--- config.mk ---
export PLATFORM = ihp-sg13g2
export DESIGN_NAME = id_ex_stage_flat
export DESIGN_NICKNAME = d
export VERILOG_FILES = /design/src/rtl/id_ex_if.sv /design/src/rtl/id_ex_stage.sv /design/src/flat_wrapper.sv
export SDC_FILE = /design/constraint.sdc
export NUM_CORES = 1
export LEC_CHECK = 0
export BUFFER_PORTS_ARGS = -buffer_cell sg13g2_buf_4
export CAP_MARGIN = 20
export CORE_MARGIN = 20
export CORE_UTILIZATION = 50
export CTS_CLUSTER_DIAMETER = 100
export DETAILED_ROUTE_END_ITERATION = 6
export PLACE_DENSITY_LB_ADDON = 0.08
export SLEW_MARGIN = 20
export SYNTH_ARGS = -nofsm -noshare
export SYNTH_HDL_FRONTEND = slang
export SYNTH_SLANG_ARGS = --single-unit
export TNS_END_PERCENT = 30
--- constraint.sdc ---
create_clock -name clk -period 3.4 [get_ports clk]
set_input_delay 0.34 -clock clk [delete_from_list [all_inputs] [get_ports clk]]
set_output_delay 0.34 -clock clk [all_outputs]
set_load 0.05 [all_outputs]
--- src/rtl/id_ex_if.sv ---
// Bus bundle between the decode side, the forwarding sources and the ID/EX stage.
// The stage connects through the slave modport; clk and rst_n stay plain ports.
interface id_ex_if;
  logic        stall;
  logic        flush;
  logic        id_valid;
  logic [4:0]  id_rs;
  logic [4:0]  id_rt;
  logic [4:0]  id_rd;
  logic        id_uses_rt;
  logic [31:0] id_rs_data;
  logic [31:0] id_rt_data;
  logic [31:0] id_imm;
  logic [4:0]  id_shamt;
  logic [3:0]  id_alu_op;
  logic        id_alu_src;
  logic        id_reg_write;
  logic        id_mem_read;
  logic        id_mem_write;
  logic        id_mem_to_reg;
  logic        exmem_reg_write;
  logic [4:0]  exmem_rd;
  logic [31:0] exmem_result;
  logic        memwb_reg_write;
  logic [4:0]  memwb_rd;
  logic [31:0] memwb_data;
  logic [31:0] op1;
  logic [31:0] op2;
  logic [4:0]  shamt;
  logic [3:0]  ALUsignal;
  logic        ex_valid;
  logic        ex_reg_write;
  logic        ex_mem_read;
  logic        ex_mem_write;
  logic        ex_mem_to_reg;
  logic [4:0]  ex_rd;
  logic [31:0] ex_store_data;
  logic        load_use_stall;

  modport master (
    output stall, flush, id_valid, id_rs, id_rt, id_rd, id_uses_rt,
           id_rs_data, id_rt_data, id_imm, id_shamt, id_alu_op, id_alu_src,
           id_reg_write, id_mem_read, id_mem_write, id_mem_to_reg,
           exmem_reg_write, exmem_rd, exmem_result,
           memwb_reg_write, memwb_rd, memwb_data,
    input  op1, op2, shamt, ALUsignal, ex_valid, ex_reg_write, ex_mem_read,
           ex_mem_write, ex_mem_to_reg, ex_rd, ex_store_data, load_use_stall
  );

  modport slave (
    input  stall, flush, id_valid, id_rs, id_rt, id_rd, id_uses_rt,
           id_rs_data, id_rt_data, id_imm, id_shamt, id_alu_op, id_alu_src,
           id_reg_write, id_mem_read, id_mem_write, id_mem_to_reg,
           exmem_reg_write, exmem_rd, exmem_result,
           memwb_reg_write, memwb_rd, memwb_data,
    output op1, op2, shamt, ALUsignal, ex_valid, ex_reg_write, ex_mem_read,
           ex_mem_write, ex_mem_to_reg, ex_rd, ex_store_data, load_use_stall
  );
endinterface

--- src/rtl/id_ex_stage.sv ---
// ID/EX pipeline register with RAW forwarding and load-use stall detection.
// Define ID_EX_FORWARDING_EN for EX/MEM and MEM/WB forwarding; otherwise RAW hazards stall.
module id_ex_stage (
  input logic   clk,
  input logic   rst_n,
  id_ex_if.slave bus
);
  logic        valid_reg;
  logic [4:0]  rs_reg;
  logic [4:0]  rt_reg;
  logic [4:0]  rd_reg;
  logic [31:0] rs_data_reg;
  logic [31:0] rt_data_reg;
  logic [31:0] imm_reg;
  logic [4:0]  shamt_reg;
  logic [3:0]  alu_op_reg;
  logic        alu_src_reg;
  logic        reg_write_reg;
  logic        mem_read_reg;
  logic        mem_write_reg;
  logic        mem_to_reg_reg;

  logic        hit_ex;
  logic        load_use;
  logic [31:0] rs_fwd;
  logic [31:0] rt_fwd;

  assign hit_ex = (bus.id_rs == rd_reg) || (bus.id_uses_rt && bus.id_rt == rd_reg);

`ifdef ID_EX_FORWARDING_EN
  assign load_use = valid_reg && mem_read_reg && rd_reg != 5'd0 && bus.id_valid && hit_ex;

  always_comb begin
    rs_fwd = rs_data_reg;
    rt_fwd = rt_data_reg;
    if (bus.exmem_reg_write && bus.exmem_rd != 5'd0 && bus.exmem_rd == rs_reg)
      rs_fwd = bus.exmem_result;
    else if (bus.memwb_reg_write && bus.memwb_rd != 5'd0 && bus.memwb_rd == rs_reg)
      rs_fwd = bus.memwb_data;
    if (bus.exmem_reg_write && bus.exmem_rd != 5'd0 && bus.exmem_rd == rt_reg)
      rt_fwd = bus.exmem_result;
    else if (bus.memwb_reg_write && bus.memwb_rd != 5'd0 && bus.memwb_rd == rt_reg)
      rt_fwd = bus.memwb_data;
  end
`else
  logic hit_exmem;
  logic unused_fwd;

  // Without muxes any producer still in EX or EX/MEM must stall the reader;
  // MEM/WB is covered by the register file writing before it reads.
  assign hit_exmem = (bus.id_rs == bus.exmem_rd) ||
                     (bus.id_uses_rt && bus.id_rt == bus.exmem_rd);
  assign load_use  = bus.id_valid &&
                     ((valid_reg && reg_write_reg && rd_reg != 5'd0 && hit_ex) ||
                      (bus.exmem_reg_write && bus.exmem_rd != 5'd0 && hit_exmem));
  assign rs_fwd     = rs_data_reg;
  assign rt_fwd     = rt_data_reg;
  assign unused_fwd = ^{bus.memwb_reg_write, bus.memwb_rd, bus.memwb_data,
                        bus.exmem_result, rs_reg, rt_reg};
`endif

  always_ff @(posedge clk or negedge rst_n) begin
    if (!rst_n) begin
      valid_reg      <= 1'b0;
      rs_reg         <= '0;
      rt_reg         <= '0;
      rd_reg         <= '0;
      rs_data_reg    <= '0;
      rt_data_reg    <= '0;
      imm_reg        <= '0;
      shamt_reg      <= '0;
      alu_op_reg     <= '0;
      alu_src_reg    <= 1'b0;
      reg_write_reg  <= 1'b0;
      mem_read_reg   <= 1'b0;
      mem_write_reg  <= 1'b0;
      mem_to_reg_reg <= 1'b0;
    end else if (bus.flush || (!bus.stall && load_use)) begin
      // Flush beats stall; a load-use bubble only enters when not held.
      valid_reg      <= 1'b0;
      reg_write_reg  <= 1'b0;
      mem_read_reg   <= 1'b0;
      mem_write_reg  <= 1'b0;
      mem_to_reg_reg <= 1'b0;
    end else if (!bus.stall) begin
      valid_reg      <= bus.id_valid;
      rs_reg         <= bus.id_rs;
      rt_reg         <= bus.id_rt;
      rd_reg         <= bus.id_rd;
      rs_data_reg    <= bus.id_rs_data;
      rt_data_reg    <= bus.id_rt_data;
      imm_reg        <= bus.id_imm;
      shamt_reg      <= bus.id_shamt;
      alu_op_reg     <= bus.id_alu_op;
      alu_src_reg    <= bus.id_alu_src;
      reg_write_reg  <= bus.id_reg_write;
      mem_read_reg   <= bus.id_mem_read;
      mem_write_reg  <= bus.id_mem_write;
      mem_to_reg_reg <= bus.id_mem_to_reg;
    end
  end

  assign bus.op1            = rs_fwd;
  assign bus.op2            = alu_src_reg ? imm_reg : rt_fwd;
  assign bus.ex_store_data  = rt_fwd;
  assign bus.shamt          = shamt_reg;
  assign bus.ALUsignal      = alu_op_reg;
  assign bus.ex_valid       = valid_reg;
  assign bus.ex_reg_write   = valid_reg & reg_write_reg;
  assign bus.ex_mem_read    = valid_reg & mem_read_reg;
  assign bus.ex_mem_write   = valid_reg & mem_write_reg;
  assign bus.ex_mem_to_reg  = valid_reg & mem_to_reg_reg;
  assign bus.ex_rd          = rd_reg;
  assign bus.load_use_stall = load_use;
endmodule

--- src/flat_wrapper.sv ---
// flat-port wrapper written by rule: the top's interface ports become plain ports
module id_ex_stage_flat 
  (clk, rst_n, bus_stall, bus_flush, bus_id_valid, bus_id_rs, bus_id_rt, bus_id_rd, bus_id_uses_rt, bus_id_rs_data, bus_id_rt_data, bus_id_imm, bus_id_shamt, bus_id_alu_op, bus_id_alu_src, bus_id_reg_write, bus_id_mem_read, bus_id_mem_write, bus_id_mem_to_reg, bus_exmem_reg_write, bus_exmem_rd, bus_exmem_result, bus_memwb_reg_write, bus_memwb_rd, bus_memwb_data, bus_op1, bus_op2, bus_shamt, bus_ALUsignal, bus_ex_valid, bus_ex_reg_write, bus_ex_mem_read, bus_ex_mem_write, bus_ex_mem_to_reg, bus_ex_rd, bus_ex_store_data, bus_load_use_stall);
  id_ex_if bus_i ();
  input logic clk;
  input logic rst_n;
  input wire logic [$bits(bus_i.stall)-1:0] bus_stall;
  input wire logic [$bits(bus_i.flush)-1:0] bus_flush;
  input wire logic [$bits(bus_i.id_valid)-1:0] bus_id_valid;
  input wire logic [$bits(bus_i.id_rs)-1:0] bus_id_rs;
  input wire logic [$bits(bus_i.id_rt)-1:0] bus_id_rt;
  input wire logic [$bits(bus_i.id_rd)-1:0] bus_id_rd;
  input wire logic [$bits(bus_i.id_uses_rt)-1:0] bus_id_uses_rt;
  input wire logic [$bits(bus_i.id_rs_data)-1:0] bus_id_rs_data;
  input wire logic [$bits(bus_i.id_rt_data)-1:0] bus_id_rt_data;
  input wire logic [$bits(bus_i.id_imm)-1:0] bus_id_imm;
  input wire logic [$bits(bus_i.id_shamt)-1:0] bus_id_shamt;
  input wire logic [$bits(bus_i.id_alu_op)-1:0] bus_id_alu_op;
  input wire logic [$bits(bus_i.id_alu_src)-1:0] bus_id_alu_src;
  input wire logic [$bits(bus_i.id_reg_write)-1:0] bus_id_reg_write;
  input wire logic [$bits(bus_i.id_mem_read)-1:0] bus_id_mem_read;
  input wire logic [$bits(bus_i.id_mem_write)-1:0] bus_id_mem_write;
  input wire logic [$bits(bus_i.id_mem_to_reg)-1:0] bus_id_mem_to_reg;
  input wire logic [$bits(bus_i.exmem_reg_write)-1:0] bus_exmem_reg_write;
  input wire logic [$bits(bus_i.exmem_rd)-1:0] bus_exmem_rd;
  input wire logic [$bits(bus_i.exmem_result)-1:0] bus_exmem_result;
  input wire logic [$bits(bus_i.memwb_reg_write)-1:0] bus_memwb_reg_write;
  input wire logic [$bits(bus_i.memwb_rd)-1:0] bus_memwb_rd;
  input wire logic [$bits(bus_i.memwb_data)-1:0] bus_memwb_data;
  output wire logic [$bits(bus_i.op1)-1:0] bus_op1;
  output wire logic [$bits(bus_i.op2)-1:0] bus_op2;
  output wire logic [$bits(bus_i.shamt)-1:0] bus_shamt;
  output wire logic [$bits(bus_i.ALUsignal)-1:0] bus_ALUsignal;
  output wire logic [$bits(bus_i.ex_valid)-1:0] bus_ex_valid;
  output wire logic [$bits(bus_i.ex_reg_write)-1:0] bus_ex_reg_write;
  output wire logic [$bits(bus_i.ex_mem_read)-1:0] bus_ex_mem_read;
  output wire logic [$bits(bus_i.ex_mem_write)-1:0] bus_ex_mem_write;
  output wire logic [$bits(bus_i.ex_mem_to_reg)-1:0] bus_ex_mem_to_reg;
  output wire logic [$bits(bus_i.ex_rd)-1:0] bus_ex_rd;
  output wire logic [$bits(bus_i.ex_store_data)-1:0] bus_ex_store_data;
  output wire logic [$bits(bus_i.load_use_stall)-1:0] bus_load_use_stall;
  assign bus_i.stall = bus_stall;
  assign bus_i.flush = bus_flush;
  assign bus_i.id_valid = bus_id_valid;
  assign bus_i.id_rs = bus_id_rs;
  assign bus_i.id_rt = bus_id_rt;
  assign bus_i.id_rd = bus_id_rd;
  assign bus_i.id_uses_rt = bus_id_uses_rt;
  assign bus_i.id_rs_data = bus_id_rs_data;
  assign bus_i.id_rt_data = bus_id_rt_data;
  assign bus_i.id_imm = bus_id_imm;
  assign bus_i.id_shamt = bus_id_shamt;
  assign bus_i.id_alu_op = bus_id_alu_op;
  assign bus_i.id_alu_src = bus_id_alu_src;
  assign bus_i.id_reg_write = bus_id_reg_write;
  assign bus_i.id_mem_read = bus_id_mem_read;
  assign bus_i.id_mem_write = bus_id_mem_write;
  assign bus_i.id_mem_to_reg = bus_id_mem_to_reg;
  assign bus_i.exmem_reg_write = bus_exmem_reg_write;
  assign bus_i.exmem_rd = bus_exmem_rd;
  assign bus_i.exmem_result = bus_exmem_result;
  assign bus_i.memwb_reg_write = bus_memwb_reg_write;
  assign bus_i.memwb_rd = bus_memwb_rd;
  assign bus_i.memwb_data = bus_memwb_data;
  assign bus_op1 = bus_i.op1;
  assign bus_op2 = bus_i.op2;
  assign bus_shamt = bus_i.shamt;
  assign bus_ALUsignal = bus_i.ALUsignal;
  assign bus_ex_valid = bus_i.ex_valid;
  assign bus_ex_reg_write = bus_i.ex_reg_write;
  assign bus_ex_mem_read = bus_i.ex_mem_read;
  assign bus_ex_mem_write = bus_i.ex_mem_write;
  assign bus_ex_mem_to_reg = bus_i.ex_mem_to_reg;
  assign bus_ex_rd = bus_i.ex_rd;
  assign bus_ex_store_data = bus_i.ex_store_data;
  assign bus_load_use_stall = bus_i.load_use_stall;
  id_ex_stage u_core (.clk(clk), .rst_n(rst_n), .bus(bus_i));
endmodule
==> results of run 1 <==
worst max path at each step:
stage                          end  depth (start not counted)
3_3_place_gp     u_core.imm_reg[9]                         10
5_1_grt          u_core.imm_reg[9]                          9
6_report         u_core.imm_reg[9]                          9
4_1_cts          u_core.imm_reg[9]                          9
3_5_place_dp    u_core.imm_reg[12]                         10
2_1_floorplan  u_core.bus.ex_rd[1]                          8
through the flow:
stage / utilization (%) / setup slack (ps) / area, um2 / instances
after CTS: 76.2 / 1450 / 13800 / 672
after detailed placement: 71.1 / 1230 / 12900 / 611
after floorplan: - / 1960 / 9490 / 336
after global placement: 71.1 / 1270 / 12900 / 611
final: 76.2 / 1470 / 13800 / 672
after global routing: 76.2 / 1250 / 13800 / 672
tightest hold or removal path, delay by kind of cell:
kind,cells,cell delay (ps)
AO/OA/AOI/OAI,1,50
buffers and inverters,1,60
AND/OR/NAND/NOR,1,30
Yosys cell counts (3+ instances only):
library cell,count
buf_1,4
buf_4,3
o21ai_1,5
dfrbpq_1,116
nand3_1,6
xnor2_1,6
buf_16,10
and2_1,4
nand2b_1,3
nand2_1,8
mux2_1,143
xor2_1,14
cell families after synthesis:
family,count (synthesis),synth area share (%)
AO/OA/AOI/OAI,7,0.746
XOR/XNOR,20,3.06
buffers and inverters,17,5.55
flip-flops,116,59.9
multiplexers,143,27.3
AND/OR/NAND/NOR,33,3.40
cell type report:
class / count / area [um2] / share of cell area, %
Sequential cell: 116 / 5680 / 41.1
Multi-Input combinational cell: 203 / 3280 / 23.7
Timing Repair Buffer: 292 / 3950 / 28.5
Clock inverter: 12 / 65.3 / 0.472
Clock buffer: 49 / 856 / 6.19
power groups by stage:
stage / clock network (mW) / logic [mW] / registers, mW
CTS: 1.14 / 1.06 / 2.16
detailed placement: 0 / 1.06 / 2.17
global placement: 0 / 1.04 / 2.16
global route: 1.21 / 1.09 / 2.17
finish: 1.13 / 1.05 / 2.15
floorplan: 0 / 0.410 / 2.37
routing by layer:
metal	up-vias	global-route usage (%)	wire length, um
Metal1	1959	-	-
Metal2	1678	24.4	12300
Metal3	9	14.9	9930
Metal4	2	0	149
Metal5	-	0	0
==> impl_metrics.csv, run 1 <==
group,metric,value,unit
sta,worst_hold_slack,87.4,ps
die,core.rowCount,35,
placed_design,dp_hpwl,18.4,mm
drt,dr_total_vias,3648,
critical_path,cp-end-kind,"flop",
clock_tree,cts_buffers,49,
status,status,"finished with violations",
min_path,holdPathEnd,"u_core.reg_write_reg",
critical_path,worstPathRequired,3700,ps
sta,fin_crit_sh,56.7,%
die,tap_cells,0,
critical_path,cpMostUsedCell,"buf_1",
sta,fmax,519,MHz
clock_tree,clock_sink_count,116,
power,power.leakage,412,nW
drt,postRouteAntennaNets,0,
status,violations,"fanout limit",
sta,drv_fanout,1,
critical_path,cpMaxStageDelayCell,"buf_1",
global_route,antenna_found_initial,0,
sta,period_minus_slack,1930,ps
clock_tree,postCtsHoldBufs,0,
critical_path,path_buf_inv,3,
power,p_per_area,313,nW/um2
sta,skew,6.44,ps
global_route,grt_max_degree,17,
finish,mostFrequentLayoutCells,"buf_4, mux2_1, dfrbpq_1",
min_path,min_path_type,"in -> reg",
power,total_power,4.33,mW
clock_tree,postCtsSetupBuffers,0,
critical_path,r2r-end,"u_core.imm_reg[9]",
global_route,grt_pass1_vias,4275,
job,maxCapViolCount,0,
die,io_pins,323,
global_route,overflow,0,
finish,drive_gt1_share,45.1,%
synthesis,synth_warnings,1,
power,pwr-share-clk,26.0,%
power,ir_drop,0.00550,V
global_route,grt_pass1_wl,32.7,mm
placed_design,gp_congestion,0.597,
drt,drtIter0Drc,100,
sta,final-hold-violation-count,0,
drt,drc,0,
critical_path,crit_type,"reg -> reg",
finish,final_nets,869,
critical_path,critPathTopFamily,"buffers and inverters",
power,switching_share,24.9,%
finish,antenna-diode-count,0,
finish,fillers,705,
critical_path,slowest_delay,260,ps
clock_tree,clockBufferDepth,3,
synthesis,synth.distinct_cells,20,
synthesis,synth_top_area_share,59.9,%
placed_design,io_buffers,252,
synthesis,ys.flop_type,"dfrbpq_1",
clock_tree,clkTransAtPathRegs,40,ps
power,p_switching,1.08,mW
clock_tree,htree_levels,5,
sta,finalMaxSlewViolations,0,
synthesis,synthCells,336,
die,die_h,178,um
critical_path,reg2reg_from,"u_core.bus.ex_rd[3]",
power,seq_power_share,49.8,%
drt,vias_per_cell,5.43,
clock_tree,insertion_delay,420,ps
synthesis,synthTopCellsByArea,"dfrbpq_1, mux2_1, buf_16, xor2_1, xnor2_1",
finish,layout_commonest_cell,"buf_4",
die,die_x,178,um
die,dieArea,31600,um2
synthesis,synth_sequential_area_ratio,59.9,%
critical_path,cp-start-kind,"flop",
critical_path,cp_data_arrival_time,2230,ps
critical_path,startpoint,"u_core.bus.ex_rd[3]",
synthesis,yosysTopAreaCell,"dfrbpq_1",
sta,rsz0062_at_grt,"false",
sta,worstMarginPinSlew,251,ps
clock_tree,cts_tree,"done",
synthesis,avgSynthCellArea,28.2,um2
drt,wirelength,22.3,mm
synthesis,ys_ff_latch,116,
finish,areaGrowthSynthToFinish,45.8,%
power,p_int,3.25,mW
global_route,grt_usage,9.56,%
critical_path,cp_max_fo,8,
drt,drt-pass1-iter-count,4,
clock_tree,ctsResizeCount,0,
critical_path,ff2ff_path_depth,9,
synthesis,netlist_area,9490,um2
critical_path,path_cells,"nor4_1 > nand2b_1 > nand3_1 > a21o_1 > and3_1 > buf_1 > buf_1 > buf_1 > mux2_1",
synthesis,synth_nets,543,
critical_path,reg2reg_slack,1470,ps
min_path,min_path_cells,3,
clock_tree,clockRootBuffer,"buf_4",
sta,slew_headroom,90.0,%
drt,wl_per_cell,33.2,um
die,initial_core_util,52.2,%
power,comb_power_share,24.2,%
die,core_area,18200,um2
sta,finalSetupViolations,0,
sta,setup_tns,0,ps
min_path,hp-start,"bus_id_reg_write",
Note: power is estimated with default switching activity, not from simulation.
==> run 2, diff against run 1 <==
--- a/config.mk
+++ b/config.mk
@@ -8,7 +8,7 @@
 export BUFFER_PORTS_ARGS = -buffer_cell sg13g2_buf_4
 export CAP_MARGIN = 20
 export CORE_MARGIN = 20
-export CORE_UTILIZATION = 50
+export CORE_UTILIZATION = 42
 export CTS_CLUSTER_DIAMETER = 100
 export DETAILED_ROUTE_END_ITERATION = 6
 export PLACE_DENSITY_LB_ADDON = 0.08
==> constraint.sdc (replaced) <==
create_clock -name clk -period 1.6 [get_ports clk]
set_input_delay 0.16 -clock clk [delete_from_list [all_inputs] [get_ports clk]]
set_output_delay 0.16 -clock clk [all_outputs]
set_load 0.05 [all_outputs]
==> impl_metrics.csv, run 2 (synthesis gave the netlist of run 1 again) <==
group,metric,value,unit
drt,vias_per_cell,5.25,
placed_design,preCtsSetupSlack,82.2,ps
sta,worst_hold_slack,30.7,ps
sta,period_minus_slack,1490,ps
clock_tree,clkTransAtPathRegs,20,ps
clock_tree,clock_sink_count,116,
die,die_h,190,um
drt,drtIter0Drc,150,
critical_path,startpoint,"u_core.bus.ex_rd[2]",
die,initial_core_util,43.0,%
global_route,grt_pass1_vias,4904,
drt,dr_total_vias,4177,
critical_path,cp_data_arrival_time,1730,ps
finish,antenna-diode-count,0,
sta,layout_setup_ws,107,ps
sta,slew_headroom,89.4,%
critical_path,r2r-end,"u_core.bus.op1[9]",
placed_design,io_buffers,252,
finish,instances_no_fill,796,
power,power.leakage,560,nW
finish,drive_gt1_share,40.1,%
critical_path,endpoint,"u_core.bus.op1[9]",
sta,setup_tns,0,ps
clock_tree,clockBufferDepth,3,
power,p_per_area,676,nW/um2
power,ir_drop,0.00513,V
finish,mostFrequentLayoutCells,"buf_4, mux2_1, dlygate4sd3_1",
critical_path,crit_type,"reg -> reg",
sta,rsz0062_at_grt,"false",
die,dieArea,36200,um2
finish,final_nets,993,
drt,postRouteAntennaNets,0,
clock_tree,postCtsSetupBuffers,0,
placed_design,place_inst,618,
status,status,"finished with violations",
sta,fin_crit_sh,93.3,%
clock_tree,insertion_delay,360,ps
clock_tree,cts_tree,"done",
global_route,overflow,0,
global_route,antenna_found_initial,0,
die,tap_cells,0,
finish,areaGrowthSynthToFinish,74.5,%
critical_path,worstPathRequired,1840,ps
critical_path,cp-start-kind,"flop",
drt,wl_per_cell,32.7,um
critical_path,cp-end-kind,"flop",
critical_path,ff2ff_path_depth,9,
finish,layout_commonest_cell,"buf_4",
critical_path,reg2reg_from,"u_core.bus.ex_rd[2]",
global_route,grt_max_degree,17,
sta,fmax,670,MHz
finish,final_util,75.0,%
clock_tree,cts_buffers,49,
critical_path,cp_max_fo,8,
sta,finalMaxSlewViolations,0,
sta,skew,5.43,ps
status,violations,"fanout limit",
critical_path,reg2reg_slack,110,ps
sta,finalSetupViolations,0,
placed_design,dp_hpwl,19.0,mm
sta,drv_fanout,1,
min_path,min_path_type,"in -> async",
drt,drc,0,
clock_tree,clockRootBuffer,"buf_8",
global_route,grt_usage,9.65,%
die,core_area,22100,um2
die,core.rowCount,39,
job,maxCapViolCount,0,
die,die_x,190,um
sta,worstMarginPinSlew,267,ps
global_route,grt_pass1_wl,38.6,mm
sta,final-hold-violation-count,0,
placed_design,gp_congestion,0.602,
drt,wirelength,26.0,mm
drt,drt-pass1-iter-count,4,
die,io_pins,323,
clock_tree,htree_levels,5,
## run 2: cell types whose count changed in the layout (fill, tap and decap cells not counted), moves of 6 or more
cell / change
dlygate4sd3_1: +117
buf_4: -33
buf_8: +23
buf_16: +16
buf_2: +7
buf_1: -6
## run 2: final cells by class
| type | instances | area, um2 |
|---|---|---|
| clock inverter | 12 | 65.3 |
| timing repair buffer | 416 | 6020 |
| fill | 805 | 5520 |
| multi-input combinational | 203 | 3280 |
| sequential | 116 | 5680 |
| clock buffer | 49 | 1500 |
## run 2: how the worst min path moves through the flow
stage,startpoint,endpoint,slack (ps),cells after the start
after floorplan,rst_n,u_core.alu_src_reg,260,0
after global placement,u_core.mem_to_reg_reg,u_core.mem_to_reg_reg,280,2
after detailed placement,u_core.mem_to_reg_reg,u_core.mem_to_reg_reg,280,2
after CTS,rst_n,u_core.bus.op1[28],9,1
after global routing,rst_n,u_core.bus.op1[28],7,1
final,rst_n,u_core.bus.op1[28],30,1
## run 2: where the power goes
group / total [mW] / internal, mW / switching [mW]
clock network: 4.13 / 2.98 / 1.15
registers: 4.60 / 4.40 / 0.195
logic: 2.46 / 1.18 / 1.28
total: 11.2 / 8.56 / 2.63
## run 2: worst max-delay path, stage by stage (launching register included)
cell      delay, ps
dfrbpq_1        220
xor2_1          120
nor4_2          150
nand3_1         110
a21o_1          150
and3_2          130
buf_8           100
buf_8            90
buf_2           140
mux2_1          170
## run 2: stage by stage
step / total power, mW / area [um2]
after floorplan: 5.92 / 9490
after global routing: 11.5 / 16600
after global placement: 6.86 / 13100
after detailed placement: 6.88 / 13100
after CTS: 11.2 / 16600
final: 11.2 / 16600
## run 2: routing by layer
metal	wire length [um]	track usage, %
Metal2	14600	24.9
Metal3	11300	14.8
Metal4	131	0.0989
Metal5	0	0
## run 2: what timing repair did
item,4_1_cts,5_1_grt
endpoints found under the hold margin,116,0
resized for setup,1,3
hold buffers,117,0
endpoints found under the setup margin,1,37
==> run 3, diff against run 2 <==
--- a/config.mk
+++ b/config.mk
@@ -12,6 +12,7 @@
 export CTS_CLUSTER_DIAMETER = 100
 export DETAILED_ROUTE_END_ITERATION = 6
 export PLACE_DENSITY_LB_ADDON = 0.08
+export RECOVER_POWER = 50
 export SLEW_MARGIN = 20
 export SYNTH_ARGS = -nofsm -noshare
 export SYNTH_HDL_FRONTEND = slang
==> impl_metrics.csv, run 3 (synthesis gave the netlist of run 1 again) <==
group,metric,value,unit
status,status,"finished with violations",
status,violations,"fanout limit",
power,power.leakage,572,nW
sta,drv_fanout,1,
placed_design,io_buffers,252,
sta,fin_crit_sh,93.3,%
job,maxCapViolCount,0,
critical_path,cp-end-kind,"flop",
finish,layout_commonest_cell,"buf_4",
clock_tree,clockBufferDepth,3,
critical_path,cp_data_arrival_time,1730,ps
finish,multi_input_area,3280,um2
drt,drc,0,
min_path,min_path_type,"in -> reg",
sta,rsz0062_at_grt,"false",
clock_tree,clock_sink_count,116,
die,core.rowCount,39,
drt,wl_per_cell,32.8,um
sta,worstMarginPinSlew,274,ps
clock_tree,clkTransAtPathRegs,20,ps
critical_path,r2r-end,"u_core.bus.op1[9]",
critical_path,cp_max_fo,8,
sta,worst_hold_slack,38.9,ps
critical_path,ff2ff_path_depth,9,
die,tap_cells,0,
sta,period_minus_slack,1490,ps
die,initial_core_util,43.0,%
global_route,grt_pass1_wl,38.6,mm
sta,layout_setup_ws,106,ps
min_path,min_path_cells,3,
drt,drt-pass1-iter-count,4,
sta,finalMaxSlewViolations,0,
sta,slew_headroom,89.1,%
die,die_x,190,um
clock_tree,cts_buffers,49,
sta,final-hold-violation-count,0,
finish,regArea,5680,um2
sta,setup_tns,0,ps
power,ir_drop,0.00640,V
sta,fmax,670,MHz
drt,routed.top_layer,"Metal4",
finish,fillers,851,
placed_design,gp_congestion,0.602,
power,p_per_area,684,nW/um2
min_path,hp-start,"bus_flush",
drt,postRouteAntennaNets,0,
min_path,holdPathEnd,"u_core.bus.ex_valid",
die,io_pins,323,
die,die_h,190,um
global_route,overflow,0,
global_route,grt_pass1_vias,4904,
finish,areaGrowthSynthToFinish,70.0,%
finish,instances_no_fill,796,
drt,wl_metal3,11.3,mm
placed_design,place_inst,618,
clock_tree,htree_levels,5,
clock_tree,clockRootBuffer,"buf_8",
critical_path,cp-start-kind,"flop",
placed_design,preCtsSetupSlack,82.2,ps
sta,finalSetupViolations,0,
clock_tree,cts_tree,"done",
drt,wirelength,26.1,mm
critical_path,worstPathRequired,1840,ps
clock_tree,postCtsSetupBuffers,0,
drt,wl_metal2,14.5,mm
critical_path,reg2reg_from,"u_core.bus.ex_rd[2]",
global_route,grt_max_degree,17,
finish,drive_gt1_share,32.5,%
drt,drtIter0Drc,150,
drt,dr_total_vias,4241,
clock_tree,insertion_delay,360,ps
finish,mostFrequentLayoutCells,"buf_4, mux2_1, dlygate4sd3_1",
critical_path,reg2reg_slack,110,ps
sta,skew,5.48,ps
die,dieArea,36200,um2
finish,antenna-diode-count,0,
drt,wl_metal4,237,um
finish,final_nets,993,
critical_path,crit_type,"reg -> reg",
drt,vias_per_cell,5.33,
global_route,grt_usage,9.65,%
global_route,antenna_found_initial,0,
placed_design,dp_hpwl,19.0,mm
die,core_area,22100,um2
==> run 3: cell count changes in the layout (fill, tap and decap cells not counted) <==
cell,delta
buf_1,+60
buf_4,-59
buf_2,-1
==> run 3: report_power, final <==
group	internal (mW)	switching, mW	total [mW]
Combinational	1.04	1.28	2.32
Clock	2.98	1.16	4.13
Sequential	4.40	0.183	4.58
Total	8.42	2.62	11.0
==> run 3: worst max-delay path by stage <==
| stage | start | end | slack, ps | cells past startpoint |
|---|---|---|---|---|
| global placement | u_core.bus.ex_rd[1] | u_core.bus.op1[11] | 120 | 9 |
| global route | u_core.bus.ex_rd[2] | u_core.bus.op1[9] | 20 | 9 |
| finish | u_core.bus.ex_rd[2] | u_core.bus.op1[9] | 110 | 9 |
| CTS | u_core.bus.ex_rd[1] | bus_load_use_stall | 20 | 6 |
| floorplan | u_core.bus.ex_valid | u_core.bus.ex_rd[1] | 160 | 8 |
| detailed placement | u_core.bus.ex_rd[1] | u_core.bus.op1[11] | 80 | 9 |
==> run 3: final cells by class <==
| type | instances | share of cell area (%) |
|---|---|---|
| Multi-Input combinational cell | 203 | 20.4 |
| Sequential cell | 116 | 35.2 |
| Timing Repair Buffer | 416 | 34.7 |
| Clock buffer | 49 | 9.33 |
| Clock inverter | 12 | 0.405 |
==> run 3: what timing repair did <==
| action | in CTS | in global routing |
|---|---|---|
| hold buffers | 117 | 0 |
| endpoints found under the hold margin | 116 | 0 |
| gates cloned | 0 | 0 |
| setup endpoints to repair | 1 | 37 |
| gates resized for setup | 1 | 3 |
==> run 3: critical path, stage by stage (launching register included) <==
cell and delay (ps):
dfrbpq_1 220, xor2_1 120, nor4_2 150, nand3_1 110, a21o_1 150, and3_2 130, buf_8 100, buf_8 90
buf_2 140, mux2_1 170
==> run 3: through the flow <==
step	utilization (%)	area, um2	power [mW]
after floorplan	-	9490	5.92
after global placement	59.2	13100	6.86
after detailed placement	59.2	13100	6.88
after CTS	75.0	16600	11.2
after global routing	73.0	16100	11.4
final	73.0	16100	11.0
==> run 3: per-layer routing <==
metal,GRT usage [%],up-vias
Metal5,0,-
Metal4,0.0989,0
Metal3,14.8,38
Metal2,24.9,1992
Metal1,-,2211
